**src/rtl/fetch_queue_unit_pkg.sv**
```systemverilog
// Shared widths, constants, fetch state encodings and the queue entry layout
// for the prefetching instruction fetcher.
package fetch_queue_unit_pkg;

    localparam int unsigned ADDR_LEN = 32;
    localparam int unsigned INS_LEN  = 32;

    localparam logic TRUE  = 1'b1;
    localparam logic FALSE = 1'b0;

    localparam logic [ADDR_LEN-1:0] ZERO_ADDR = '0;

    localparam logic [0:0] StIdle  = 1'b0;
    localparam logic [0:0] StFetch = 1'b1;

    typedef struct packed {
        logic [INS_LEN-1:0]  inst;
        logic [ADDR_LEN-1:0] pc;
    } fq_entry_t;

endpackage

```
**src/rtl/fetch_queue_unit_if.sv**
```systemverilog
// Instruction port between the fetcher (master) and memctrl (slave).
interface fetch_queue_unit_if;
    import fetch_queue_unit_pkg::*;

    logic [ADDR_LEN-1:0] pc_to_mc;
    logic                ena_to_mc;
    logic                drop_flag_to_mc;
    logic                ok_flag_from_mc;
    logic [INS_LEN-1:0]  inst_from_mc;

    modport master (
        output pc_to_mc,
        output ena_to_mc,
        output drop_flag_to_mc,
        input  ok_flag_from_mc,
        input  inst_from_mc
    );

    modport slave (
        input  pc_to_mc,
        input  ena_to_mc,
        input  drop_flag_to_mc,
        output ok_flag_from_mc,
        output inst_from_mc
    );

endinterface

```
**src/rtl/fetch_queue_unit_inst_fifo.sv**
```systemverilog
// Prefetch FIFO of {inst, pc} entries with push/pop/flush; head entry is
// presented combinationally so the dispatch register can load it on pop.
module fetch_queue_unit_inst_fifo
    import fetch_queue_unit_pkg::*;
#(
    parameter int unsigned Depth = 4,
    parameter int unsigned PtrW  = 2
) (
    input  logic      clk,
    input  logic      rst,
    input  logic      push_i,
    input  logic      pop_i,
    input  logic      flush_i,
    input  fq_entry_t wdata_i,
    output fq_entry_t rdata_o,
    output logic      full_o,
    output logic      empty_o
);

    localparam int unsigned CntW = PtrW + 1;

    fq_entry_t           mem_q [Depth];
    logic [PtrW-1:0]     head_q, head_d;
    logic [PtrW-1:0]     tail_q, tail_d;
    logic [CntW-1:0]     count_q, count_d;

    assign rdata_o = mem_q[head_q];
    assign full_o  = (count_q == CntW'(Depth));
    assign empty_o = (count_q == '0);

    always_comb begin
        head_d  = head_q;
        tail_d  = tail_q;
        count_d = count_q;
        if (flush_i) begin
            head_d  = '0;
            tail_d  = '0;
            count_d = '0;
        end else begin
            // Pointer width equals log2(Depth), so increment wraps for free.
            if (push_i) tail_d = tail_q + 1'b1;
            if (pop_i)  head_d = head_q + 1'b1;
            if (push_i && !pop_i) begin
                count_d = count_q + 1'b1;
            end else if (pop_i && !push_i) begin
                count_d = count_q - 1'b1;
            end
        end
    end

    always_ff @(posedge clk) begin
        if (rst) begin
            head_q  <= '0;
            tail_q  <= '0;
            count_q <= '0;
        end else begin
            head_q  <= head_d;
            tail_q  <= tail_d;
            count_q <= count_d;
        end
    end

    always_ff @(posedge clk) begin
        if (!rst && push_i && !flush_i) begin
            mem_q[tail_q] <= wdata_i;
        end
    end

endmodule

```
**src/rtl/fetch_queue_unit.sv**
```systemverilog
// Instruction fetcher with a prefetch queue: one outstanding memctrl request,
// registered dispatch from the queue head, ROB jump flushes everything.
module fetch_queue_unit
    import fetch_queue_unit_pkg::*;
#(
    parameter int unsigned         QUEUE_DEPTH = 4,
    parameter int unsigned         PTR_W       = 2,
    parameter logic [ADDR_LEN-1:0] RESET_PC    = ZERO_ADDR
) (
    input  logic                clk,
    input  logic                rst,
    input  logic                rdy,
    fetch_queue_unit_if.master  mc,
    input  logic                full_from_rs,
    input  logic                full_from_lsb,
    input  logic                full_from_rob,
    output logic                ok_flag_to_dsp,
    output logic [INS_LEN-1:0]  inst_to_dcd,
    output logic [ADDR_LEN-1:0] pc_to_dsp,
    input  logic                commit_jump_flag_from_rob,
    input  logic [ADDR_LEN-1:0] target_pc_from_rob
);

    logic [0:0]          state_q, state_d;
    logic [ADDR_LEN-1:0] fetch_pc_q, fetch_pc_d;
    logic                drop_q, drop_d;
    logic                ok_dsp_q, ok_dsp_d;
    logic [INS_LEN-1:0]  inst_dsp_q, inst_dsp_d;
    logic [ADDR_LEN-1:0] pc_dsp_q, pc_dsp_d;

    logic      ena;
    logic      fifo_push, fifo_pop, fifo_flush;
    logic      fifo_full, fifo_empty;
    logic      any_full;
    fq_entry_t push_entry, head_entry;

    assign any_full        = full_from_rs | full_from_lsb | full_from_rob;
    assign push_entry.inst = mc.inst_from_mc;
    assign push_entry.pc   = fetch_pc_q;

    assign mc.pc_to_mc        = fetch_pc_q;
    assign mc.ena_to_mc       = ena;
    assign mc.drop_flag_to_mc = drop_q;

    assign ok_flag_to_dsp = ok_dsp_q;
    assign inst_to_dcd    = inst_dsp_q;
    assign pc_to_dsp      = pc_dsp_q;

    always_comb begin
        state_d    = state_q;
        fetch_pc_d = fetch_pc_q;
        drop_d     = FALSE;
        ok_dsp_d   = FALSE;
        inst_dsp_d = inst_dsp_q;
        pc_dsp_d   = pc_dsp_q;
        ena        = FALSE;
        fifo_push  = FALSE;
        fifo_pop   = FALSE;
        fifo_flush = FALSE;
        if (rst) begin
            // Outputs stay quiet while reset is held; state is cleared by the flops.
            ena = FALSE;
        end else if (commit_jump_flag_from_rob) begin
            // Any memctrl response this cycle belongs to the abandoned path.
            fetch_pc_d = target_pc_from_rob;
            fifo_flush = TRUE;
            state_d    = StIdle;
            drop_d     = TRUE;
        end else if (rdy) begin
            unique case (state_q)
                StIdle: begin
                    if (!fifo_full) begin
                        ena     = TRUE;
                        state_d = StFetch;
                    end
                end
                StFetch: begin
                    if (mc.ok_flag_from_mc) begin
                        fifo_push  = TRUE;
                        fetch_pc_d = fetch_pc_q + ADDR_LEN'(4);
                        state_d    = StIdle;
                    end
                end
            endcase
            if (!any_full && !fifo_empty) begin
                fifo_pop   = TRUE;
                ok_dsp_d   = TRUE;
                inst_dsp_d = head_entry.inst;
                pc_dsp_d   = head_entry.pc;
            end
        end
    end

    always_ff @(posedge clk) begin
        if (rst) begin
            state_q    <= StIdle;
            fetch_pc_q <= RESET_PC;
            drop_q     <= FALSE;
            ok_dsp_q   <= FALSE;
            inst_dsp_q <= '0;
            pc_dsp_q   <= ZERO_ADDR;
        end else begin
            state_q    <= state_d;
            fetch_pc_q <= fetch_pc_d;
            drop_q     <= drop_d;
            ok_dsp_q   <= ok_dsp_d;
            inst_dsp_q <= inst_dsp_d;
            pc_dsp_q   <= pc_dsp_d;
        end
    end

    fetch_queue_unit_inst_fifo #(
        .Depth (QUEUE_DEPTH),
        .PtrW  (PTR_W)
    ) u_inst_fifo (
        .clk     (clk),
        .rst     (rst),
        .push_i  (fifo_push),
        .pop_i   (fifo_pop),
        .flush_i (fifo_flush),
        .wdata_i (push_entry),
        .rdata_o (head_entry),
        .full_o  (fifo_full),
        .empty_o (fifo_empty)
    );

endmodule
```
**src/flat_wrapper.sv**
```systemverilog
// flat-port wrapper written by rule: the top's interface ports become plain ports
module fetch_queue_unit_flat import fetch_queue_unit_pkg::*;
#(
    parameter int unsigned         QUEUE_DEPTH = 4,
    parameter int unsigned         PTR_W       = 2,
    parameter logic [ADDR_LEN-1:0] RESET_PC    = ZERO_ADDR
)
  (clk, rst, rdy, full_from_rs, full_from_lsb, full_from_rob, ok_flag_to_dsp, inst_to_dcd, pc_to_dsp, commit_jump_flag_from_rob, target_pc_from_rob, mc_pc_to_mc, mc_ena_to_mc, mc_drop_flag_to_mc, mc_ok_flag_from_mc, mc_inst_from_mc);
  fetch_queue_unit_if mc_i ();
  input  logic clk;
  input  logic rst;
  input  logic rdy;
  input  logic full_from_rs;
  input  logic full_from_lsb;
  input  logic full_from_rob;
  output logic ok_flag_to_dsp;
  output logic [INS_LEN-1:0] inst_to_dcd;
  output logic [ADDR_LEN-1:0] pc_to_dsp;
  input  logic commit_jump_flag_from_rob;
  input  logic [ADDR_LEN-1:0] target_pc_from_rob;
  output wire logic [$bits(mc_i.pc_to_mc)-1:0] mc_pc_to_mc;
  output wire logic [$bits(mc_i.ena_to_mc)-1:0] mc_ena_to_mc;
  output wire logic [$bits(mc_i.drop_flag_to_mc)-1:0] mc_drop_flag_to_mc;
  input wire logic [$bits(mc_i.ok_flag_from_mc)-1:0] mc_ok_flag_from_mc;
  input wire logic [$bits(mc_i.inst_from_mc)-1:0] mc_inst_from_mc;
  assign mc_pc_to_mc = mc_i.pc_to_mc;
  assign mc_ena_to_mc = mc_i.ena_to_mc;
  assign mc_drop_flag_to_mc = mc_i.drop_flag_to_mc;
  assign mc_i.ok_flag_from_mc = mc_ok_flag_from_mc;
  assign mc_i.inst_from_mc = mc_inst_from_mc;
  fetch_queue_unit #(.QUEUE_DEPTH(QUEUE_DEPTH), .PTR_W(PTR_W), .RESET_PC(RESET_PC)) u_core (.clk(clk), .rst(rst), .rdy(rdy), .mc(mc_i), .full_from_rs(full_from_rs), .full_from_lsb(full_from_lsb), .full_from_rob(full_from_rob), .ok_flag_to_dsp(ok_flag_to_dsp), .inst_to_dcd(inst_to_dcd), .pc_to_dsp(pc_to_dsp), .commit_jump_flag_from_rob(commit_jump_flag_from_rob), .target_pc_from_rob(target_pc_from_rob));
endmodule
```
**config.mk**
```make
export PLATFORM = ihp-sg13g2
export DESIGN_NAME = fetch_queue_unit_flat
export DESIGN_NICKNAME = d
export VERILOG_FILES = /design/src/rtl/fetch_queue_unit_pkg.sv /design/src/rtl/fetch_queue_unit_if.sv /design/src/rtl/fetch_queue_unit_inst_fifo.sv /design/src/rtl/fetch_queue_unit.sv /design/src/flat_wrapper.sv
export SDC_FILE = /design/constraint.sdc
export NUM_CORES = 1
export LEC_CHECK = 0
export BUFFER_PORTS_ARGS = -buffer_cell sg13g2_buf_4
export CAP_MARGIN = 20
export CORE_MARGIN = 22
export CORE_UTILIZATION = 50
export DETAILED_ROUTE_END_ITERATION = 7
export GPL_TIMING_DRIVEN = 0
export PLACE_DENSITY = 0.72
export RECOVER_POWER = 100
export SLEW_MARGIN = 25
export SYNTH_ARGS = -nofsm -noshare
export SYNTH_HDL_FRONTEND = slang
export SYNTH_SLANG_ARGS = --single-unit
```
**constraint.sdc**
```tcl
create_clock -name clk -period 1.79 [get_ports clk]
set_clock_uncertainty 0.2 [all_clocks]
set_input_delay 0.0895 -clock clk [delete_from_list [all_inputs] [get_ports clk]]
set_output_delay 0.0895 -clock clk [all_outputs]
set_load 0.05 [all_outputs]
```
==> run summary, run 1 <==
Post-Syn Area -> 0.0296 mm2
Vias in the first global route -> 12100
CP endpoint kind -> register
Root Driver -> buf_8
Prevailing post-synth register cell -> dfrbpq_1
Overflow after GRT -> 0
Area after DPL -> 0.0353 mm2
Post-route DRC -> 0
DIE AREA -> 0.0826 mm2
Peak supply drop -> 0.0138 V
CP max-delay cell -> dlygate4sd3_1
# H-tree levels -> 3
Fraction of layout cells with a size suffix above 1 -> 15.6%
Final core occ -> 66.8%
WHS -> 41.0 ps
Main combinational cell family by area after synthesis -> multiplexers
Delay of the slowest critical-path stage -> 420 ps
XOR/XNOR Fraction of Synth Area -> 1.32%
Tightest Pin Transition -> 438 ps
Fillers -> 2605
Final setup viols -> 0
Worst Slack Setup Final -> 21.3 ps
Dpl ws -> -481 ps
Design area -> 0.0392 mm2
Total wire length -> 62800 um
RSZ-0062 raised after global routing -> true
Gate power share -> 4.8%
Delay-heaviest family, CP -> buffers and inverters
I/O pin cnt -> 171
Die height -> 287 um
Seq pwr share -> 60.0%
Detailed Place HPWL -> 48100 um
P_leak -> 1520 nW
Pwr Density -> 481 mW/mm2
Setup_tns -> 0 ps
Critical Path, Cell by Cell -> buf_4 -> dlygate4sd3_1 -> inv_1 -> buf_1 -> buf_1 -> o21ai_1 -> dlygate4sd3_1 -> a21oi_1
Wire per inst -> 31.6 um
Gpl congestion -> 0.505
Initial Util -> 50.4%
Initial antenna violation count -> 0
DRT iter0 DRCs -> 639
Clock Path Buffers -> 3
Rel. slew slack -> 82.5%
Area leader, netlist -> dfrbpq_1
Simple-Gate Fraction of Synth Area -> 7.73%
Vias per std cell -> 5.66
Gate Count Post-Synth -> 1227
Run status -> complete, no violations
R2r setup slk -> 60 ps
Worst-Skew Late Latency -> 320 ps
HP Class -> in -> reg
Worst path arrival time -> 1750 ps
Mux contribution to synthesized area -> 23.8%
Post-synthesis sequential area ratio -> 59.9%
Fin crit period -> 1770 ps
Initial DRT Pass Iterations -> 4
Critical path class -> in -> reg
Sw Ratio -> 15.0%
Flops & latches, synth -> 362
IO Port Bufs -> 167
P_int -> 16.0 mW
GRT Total Usage -> 9.95%
Slew Viols, Final -> 0
Yosys cell types -> 31
N_diodes -> 0
Synth area leaders -> dfrbpq_1, mux2_1, mux4_1, nand2_1, a21oi_1
CTS tree -> done
# rows -> 64
Core Region -> 0.0588 mm2
Total clock buffers created by CTS -> 55
Most frequent cell after synthesis -> dfrbpq_1
Leading post-synthesis cells by instance count -> dfrbpq_1, mux2_1, nand2_1
Yosys warnings -> 1
Pins over their fanout limit -> 0
CTS Sinks -> 362
Req. time, crit path -> 1770 ps
Crit start category -> input pin
First-pass GRT wire length -> 93500 um
Compound-Gate Fraction of Synth Area -> 3.39%
Largest net degree at the start of global routing -> 9
Net switching power figure -> 2.83 mW
Nets -> 2059
Synthesis-to-layout area growth -> 32.4%
Yosys top cell area share -> 59.9%
Worst Path Max Fanout -> 8
Routed vias -> 11300
TAP cells -> 0
CTS clk-pin slew, worst paths -> 30 ps
Final period utilization -> 98.8%
Buf/Inv on CP -> 6
Number of routed nets with antenna violations -> 0
Achievable Freq -> 565 MHz
Die Wd -> 287 um
Synth Area per Inst -> 24.1 um2
Max_cap viols -> 0
Hold Violations, Final -> 0
Clk network pwr share -> 35.2%
-- sequential cells by signal, summed over array words and instances (netlist names) --
| register | cells |
|---|---|
| u_core.u_inst_fifo.mem_q | 256 |
| u_core.inst_to_dcd | 32 |
| u_core.mc.pc_to_mc | 32 |
| u_core.pc_to_dsp | 32 |
| u_core.u_inst_fifo.count_q | 3 |
| u_core.u_inst_fifo.head_q | 2 |
| u_core.u_inst_fifo.tail_q | 2 |
| u_core.mc.drop_flag_to_mc | 1 |
| u_core.ok_flag_to_dsp | 1 |
| u_core.state_q | 1 |
-- metal layers --
metal / part of all wire [%] / wire length, um / GRT usage [%]
Metal5: 0 / 0 / 0
Metal2: 55 / 34400 / 25.4
Metal4: 2.8 / 1770 / 0.371
Metal3: 42 / 26500 / 15.2
-- kinds of logic after synthesis --
group | count (synthesis)
AOI/OAI and AO/OA | 109
muxes | 319
buffers and inverters | 129
DFF | 362
and+or+nand+nor | 280
other | 1
xor gates and xnor gates | 27
-- power by group through the flow --
stage	logic, mW	clock network (mW)	registers (mW)
after floorplan	0.437	0	11.4
final	0.912	6.63	11.3
after CTS	0.896	6.68	11.3
after global placement	0.746	0	11.4
after detailed placement	0.775	0	11.4
after global routing	0.982	6.96	11.3
-- cells in the final DEF, fill, tap and decap left out, types with 3 or more instances in the layout --
cell type and n:
xor2_1 16, mux4_1 64, buf_4 161, mux2_1 255
nor2b_1 3, nand2_1 168, nor2_1 28, nor4_1 5
tiehi 362, nand4_1 10, buf_8 20, nand3_1 17
or3_1 5, inv_1 11, a21o_1 3, buf_1 146
and3_1 3, a21oi_1 86, o21ai_1 19, nor4_2 8
dfrbpq_1 358, and2_1 5, dfrbpq_2 4, buf_16 49
dlygate4sd3_1 78, nand2b_1 3, nor3_1 13, buf_2 64
xnor2_1 11, and4_1 3
-- cell type report --
type	instances	area, um2	share of cell area, %
inverter	11	59.9	0.153
tie	362	2630	6.70
sequential	362	17700	45.2
buffer	113	1070	2.72
clock buffer	58	2430	6.21
timing repair buffer	347	4440	11.3
multi-input combinational	735	10900	27.7
-- metrics by stage --
| stage | power (mW) | cells |
|---|---|---|
| after floorplan | 11.9 | 1588 |
| after global placement | 12.1 | 1755 |
| after detailed placement | 12.2 | 1838 |
| after CTS | 18.9 | 1982 |
| after global routing | 19.3 | 1988 |
| final | 18.9 | 1988 |
-- worst paths after layout --
kind | start | to | cells past startpoint
min reg2reg | u_core.u_inst_fifo.mem_q[3][23] | u_core.u_inst_fifo.mem_q[3][23] | 2
max | commit_jump_flag_from_rob | u_core.mc.pc_to_mc[15] | 8
min | full_from_rob | u_core.u_inst_fifo.count_q[2] | 6
max reg2reg | u_core.mc.pc_to_mc[19] | u_core.mc.pc_to_mc[30] | 9
-- worst min-delay path: cells and delay by family --
kind / cells / cell delay [ps]
buf+inv: 1 / 60
mux: 1 / 110
simple gates: 4 / 270
-- timing repair --
item / in CTS / in global routing
pin swaps: 5 / 8
setup endpoints to repair: 211 / 231
setup buffers: 10 / 9
hold buffers: 78 / 0
resized for setup: 71 / 36
endpoints found under the hold margin: 168 / 0
No activity file was read; power rests on OpenSTA's default activity.
==> inputs of run 2 (changes only) <==
--- a/config.mk
+++ b/config.mk
@@ -5,13 +5,13 @@
 export SDC_FILE = /design/constraint.sdc
 export NUM_CORES = 1
 export LEC_CHECK = 0
-export BUFFER_PORTS_ARGS = -buffer_cell sg13g2_buf_4
 export CAP_MARGIN = 20
 export CORE_MARGIN = 22
 export CORE_UTILIZATION = 50
 export DETAILED_ROUTE_END_ITERATION = 7
+export DONT_BUFFER_PORTS = 1
 export GPL_TIMING_DRIVEN = 0
-export PLACE_DENSITY = 0.72
+export PLACE_DENSITY = 0.78
 export RECOVER_POWER = 100
 export SLEW_MARGIN = 25
 export SYNTH_ARGS = -nofsm -noshare
==> run summary, run 2 (same netlist as run 1, synthesis figures left out) <==
CTS clk-pin slew, worst paths -> 30 ps (about the same)
Synthesis-to-layout area growth -> 26.2%
DRT iter0 DRCs -> 571 (-11%)
R2r setup slk -> -80 ps (-140 ps)
CP endpoint kind -> register
First-pass GRT wire length -> 90900 um (-2.7%)
Tightest Pin Transition -> 451 ps (+13.8 ps)
HP Class -> in -> reg
Worst Slack Setup Final -> -82.2 ps (-104 ps)
Worst-Skew Late Latency -> 330 ps (about the same)
CP startpoint -> u_core.mc.pc_to_mc[2]
Pins over their fanout limit -> 0 (unchanged)
Max_cap viols -> 0 (unchanged)
Commonest cells after routing, fill and taps aside -> tiehi, dfrbpq_1, mux2_1, nand2_1, buf_1
Hold Violations, Final -> 0 (unchanged)
Gpl congestion -> 0.491 (-2.8%)
Root Driver -> buf_8
Number of flip-flops in the largest register -> 256 (unchanged)
Vias per std cell -> 6.06 (+7.2%)
Overflow after GRT -> 0 (unchanged)
Peak supply drop -> 0.00699 V (-49%)
Fraction of layout cells with a size suffix above 1 -> 11.9% (-3.8 points)
Total clock buffers created by CTS -> 55 (unchanged)
Rel. slew slack -> 82.0% (-0.55 points)
# rows -> 64 (unchanged)
Routed vias -> 11100 (-1.5%)
Final std cells w/o fill -> 1828 (-8.0%)
Critical path class -> reg -> reg
Number of routed nets with antenna violations -> 0 (unchanged)
Wire per inst -> 34.8 um (+10%)
Final setup viols -> 12 (+12)
IO Port Bufs -> 0 (-100%)
Terminus of the critical flop-to-flop path -> u_core.mc.pc_to_mc[18]
Crit Reg-Reg Startpoint -> u_core.mc.pc_to_mc[2]
Vias in the first global route -> 11600 (-4.7%)
N_diodes -> 0 (unchanged)
Core Region -> 0.0588 mm2 (unchanged)
Top reg by flops -> u_core.u_inst_fifo.mem_q
Initial DRT Pass Iterations -> 5 (+1)
Initial antenna violation count -> 0 (unchanged)
Total wire length -> 63600 um (+1.3%)
Dpl cells -> 1670 (-9.1%)
Post-route DRC -> 0 (unchanged)
Dpl ws -> -518 ps (-37.6 ps)
CTS Sinks -> 362 (unchanged)
Worst path arrival time -> 1850 ps (+100 ps)
Die height -> 287 um (unchanged)
Pwr Total -> 18.8 mW (-0.23%)
Worst Reg2Reg Path Length in Cells -> 11 (+2)
P_leak -> 1620 nW (+6.9%)
TAP cells -> 0 (unchanged)
RSZ-0062 raised after global routing -> true
Clock Path Buffers -> 3 (unchanged)
Setup_tns -> -440 ps (-440 ps)
Detailed Place HPWL -> 46400 um (-3.4%)
Fin crit period -> 1870 ps (+104 ps)
Final core occ -> 63.7% (-3.1 points)
Violated checks -> setup timing
Crit start category -> register
GRT Total Usage -> 9.71% (-0.23 points)
Commonest non-fill, non-tap cell in the layout -> tiehi
Die Wd -> 287 um (unchanged)
Run status -> finished, violations left
Final period utilization -> 105% (+5.8 points)
CTS tree -> done
Req. time, crit path -> 1770 ps (about the same)
Initial Util -> 50.4% (unchanged)
Achievable Freq -> 534 MHz (-5.5%)
DIE AREA -> 0.0826 mm2 (unchanged)
Nets -> 1899 (-7.8%)
Pwr Density -> 503 mW/mm2 (+4.6%)
# H-tree levels -> 3 (unchanged)
Worst Path Max Fanout -> 7 (-1)
Crit path to -> u_core.mc.pc_to_mc[18]
Slew Viols, Final -> 0 (unchanged)
I/O pin cnt -> 171 (unchanged)
Largest net degree at the start of global routing -> 11 (+2)
run 2: changes by cell type in the layout (fill, tap and decap cells not counted), sizes merged:
cell / delta
buf: -160
run 2: critical path: stages, from the launching register on:
cell and delay, ps:
dfrbpq_2 280, buf_8 130, buf_16 70, nand4_1 80
buf_2 120, buf_8 80, nor4_2 170, buf_8 140
buf_1 100, nand2_1 90, xnor2_1 140, a21oi_1 130
run 2: how the worst min path moves through the flow:
stage	cells after the start	startpoint	slack [ps]	endpoint
3_3_place_gp	2	target_pc_from_rob[17]	-5	u_core.mc.pc_to_mc[17]
6_report	5	rdy	30	u_core.u_inst_fifo.count_q[1]
5_1_grt	5	rst	20	u_core.u_inst_fifo.tail_q[0]
3_5_place_dp	2	target_pc_from_rob[26]	-4	u_core.mc.pc_to_mc[26]
4_1_cts	5	rst	2	u_core.u_inst_fifo.tail_q[0]
2_1_floorplan	2	target_pc_from_rob[17]	-10	u_core.mc.pc_to_mc[17]
run 2: layer usage:
layer / track usage, % / vias to the layer above / wire, um
Metal1: - / 5538 / -
Metal2: 24.7 / 5127 / 33700
Metal3: 14.1 / 409 / 25600
Metal4: 1.30 / 12 / 4240
Metal5: 0 / - / 63
run 2: cell type report:
cell class,count,area [um2]
Clock buffer,58,2430
Fill cell,2560,21400
Tie cell,362,2630
Buffer,115,1190
Timing Repair Buffer,185,2430
Multi-Input combinational cell,735,10900
Sequential cell,362,17800
Inverter,11,59.9
run 2: report_power, final:
group          internal [mW]  total, mW  switching (mW)
Clock                   4.32       6.67            2.35
Combinational          0.385      0.743           0.358
Sequential              11.2       11.4           0.160
Total                   15.9       18.8            2.87
run 2: repair_timing:
| item | CTS | global route |
|---|---|---|
| setup endpoints to repair | 230 | 247 |
| pin swaps | 6 | 20 |
| hold endpoints to repair | 167 | 0 |
| hold buffers | 79 | 0 |
| gates resized for setup | 83 | 64 |
| setup buffers | 15 | 11 |
run 2: metrics by stage:
stage / instance area, um2 / hold slack [ps]
global route: 37400 / 23.6
floorplan: 32200 / -14.9
CTS: 37000 / 2.07
finish: 37400 / 32.6
global placement: 32200 / -5.36
detailed placement: 32800 / -4.17
==> inputs of run 3 (changes only) <==
--- a/config.mk
+++ b/config.mk
@@ -10,7 +10,6 @@
 export CORE_UTILIZATION = 50
 export DETAILED_ROUTE_END_ITERATION = 7
 export DONT_BUFFER_PORTS = 1
-export GPL_TIMING_DRIVEN = 0
 export PLACE_DENSITY = 0.78
 export RECOVER_POWER = 100
 export SLEW_MARGIN = 25
==> constraint.sdc (replaced) <==
create_clock -name clk -period 2.37 [get_ports clk]
set_clock_uncertainty 0.2 [all_clocks]
set_input_delay 0.1185 -clock clk [delete_from_list [all_inputs] [get_ports clk]]
set_output_delay 0.1185 -clock clk [all_outputs]
set_load 0.05 [all_outputs]
==> run summary, run 3 (same netlist as run 1, synthesis figures left out) <==
Worst Path Max Fanout -> 6 (-1)
Wire per inst -> 32.1 um (-7.7%)
Commonest cells after routing, fill and taps aside -> dfrbpq_1, tiehi, mux2_1, nand2_1, buf_1
# H-tree levels -> 3 (unchanged)
Initial Util -> 50.4% (unchanged)
Final period utilization -> 92.0% (-13 points)
Area after DPL -> 0.0322 mm2 (-2.1%)
GRT Total Usage -> 9.14% (-0.58 points)
DRT iter0 DRCs -> 592 (+3.7%)
Total clock buffers created by CTS -> 55 (unchanged)
Max_cap viols -> 0 (unchanged)
I/O pin cnt -> 171 (unchanged)
Number of routed nets with antenna violations -> 0 (unchanged)
Root Driver -> buf_8
Worst-Skew Late Latency -> 330 ps (about the same)
# rows -> 64 (unchanged)
Initial DRT Pass Iterations -> 4 (-1)
Slew Viols, Final -> 0 (unchanged)
Run status -> complete, no violations
Peak supply drop -> 0.00955 V (+37%)
First-pass GRT wire length -> 86700 um (-4.7%)
Achievable Freq -> 458 MHz (-14%)
CP endpoint kind -> register
Initial antenna violation count -> 0 (unchanged)
Routed vias -> 10700 (-3.3%)
CTS tree -> done
Crit start category -> register
N_diodes -> 0 (unchanged)
Die height -> 287 um (unchanged)
Largest net degree at the start of global routing -> 65 (+54)
Die Wd -> 287 um (unchanged)
Tightest Pin Transition -> 433 ps (-18.7 ps)
Top reg by flops -> u_core.u_inst_fifo.mem_q
CTS Sinks -> 362 (unchanged)
Rel. slew slack -> 82.7% (+0.75 points)
Metal3 usage -> 13.2% (-0.92 points)
HP Class -> in -> reg
P_leak -> 1640 nW (+0.77%)
Nets -> 1871 (-1.5%)
DIE AREA -> 0.0826 mm2 (unchanged)
Post_cts resized -> 0 (-100%)
Vias per std cell -> 5.95 (-1.8%)
Post-route DRC -> 0 (unchanged)
Pins over their fanout limit -> 0 (unchanged)
Fin crit period -> 2180 ps (+309 ps)
GR Util Metal4 -> 0.603% (-0.70 points)
Number of flip-flops in the largest register -> 256 (unchanged)
Detailed Place HPWL -> 41200 um (-11%)
Fraction of layout cells with a size suffix above 1 -> 3.67% (-8.2 points)
Req. time, crit path -> 2380 ps (+610 ps)
CTS clk-pin slew, worst paths -> 30 ps (about the same)
Clock Path Buffers -> 3 (unchanged)
Vias in the first global route -> 11400 (-1.2%)
IO Port Bufs -> 0 (unchanged)
Pwr Density -> 383 mW/mm2 (-24%)
TAP cells -> 0 (unchanged)
Grt Metal2 use -> 24.0% (-0.75 points)
Hold Violations, Final -> 0 (unchanged)
Total wire length -> 57800 um (-9.1%)
Overflow after GRT -> 0 (unchanged)
RSZ-0062 raised after global routing -> false
Final setup viols -> 0 (-12)
Design area -> 0.0368 mm2 (-1.6%)
Critical path class -> reg -> reg
Gpl congestion -> 0.492 (about the same)
Most Crowded Layer GR -> Metal2
Worst path arrival time -> 2190 ps (+340 ps)
Core Region -> 0.0588 mm2 (unchanged)
Synthesis-to-layout area growth -> 24.2%
Setup_tns -> 0 ps (+440 ps)
==> run 3: path summary, 6_finish.rpt <==
path | from | endpoint | slack (ps) | depth (start not counted)
hold reg to reg | u_core.u_inst_fifo.mem_q[3][23] | u_core.u_inst_fifo.mem_q[3][23] | 90 | 2
setup reg to reg | u_core.mc.pc_to_mc[12] | u_core.mc.pc_to_mc[24] | 190 | 7
hold / removal | full_from_rs | u_core.u_inst_fifo.head_q[1] | 10 | 5
setup / recovery | u_core.mc.pc_to_mc[12] | u_core.mc.pc_to_mc[24] | 190 | 7
==> run 3: cell type report <==
cell class,instances,area [um2]
multi-input combinational,735,10800
inverter,11,59.9
tie,362,2630
timing repair buffer,272,3190
clock buffer,58,2430
fill,2682,22000
sequential,362,17700
==> run 3: critical path, cell delays in order (launching register included) <==
cell           delay [ps]
dfrbpq_1              370
nand3_1               130
or4_1                 250
buf_1                 160
nor4_1                230
mux2_1                230
nor3_1                100
dlygate4sd3_1         390
==> run 3: report_power, final <==
group	internal (mW)	switching (mW)
Sequential	8.48	0.0839
Combinational	0.261	0.270
Clock	3.27	1.75
==> run 3: per-stage QoR <==
stage                     setup WS, ps  hold WS [ps]  utilization, %  instances  total power, mW
after floorplan                    667          14.1               -       1588             8.96
after global placement             524          7.43            54.7       1601             9.01
after detailed placement           481          21.9            54.7       1601             9.02
after CTS                         40.5          12.2            62.5       1790             14.1
after global routing              36.5          15.0            62.6       1800             14.4
final                              189          11.3            62.6       1800             14.1
==> run 3: timing repair <==
action	in CTS	in global routing
endpoints found under the hold margin	233	0
hold buffers	131	0
setup endpoints to repair	0	1
setup buffers	0	5
==> run 3: per-layer routing <==
| layer | routed length [um] | share of wire, % |
|---|---|---|
| Metal2 | 32700 | 57 |
| Metal4 | 1980 | 3.4 |
| Metal3 | 23100 | 40 |
| Metal5 | 2 | 0.0035 |
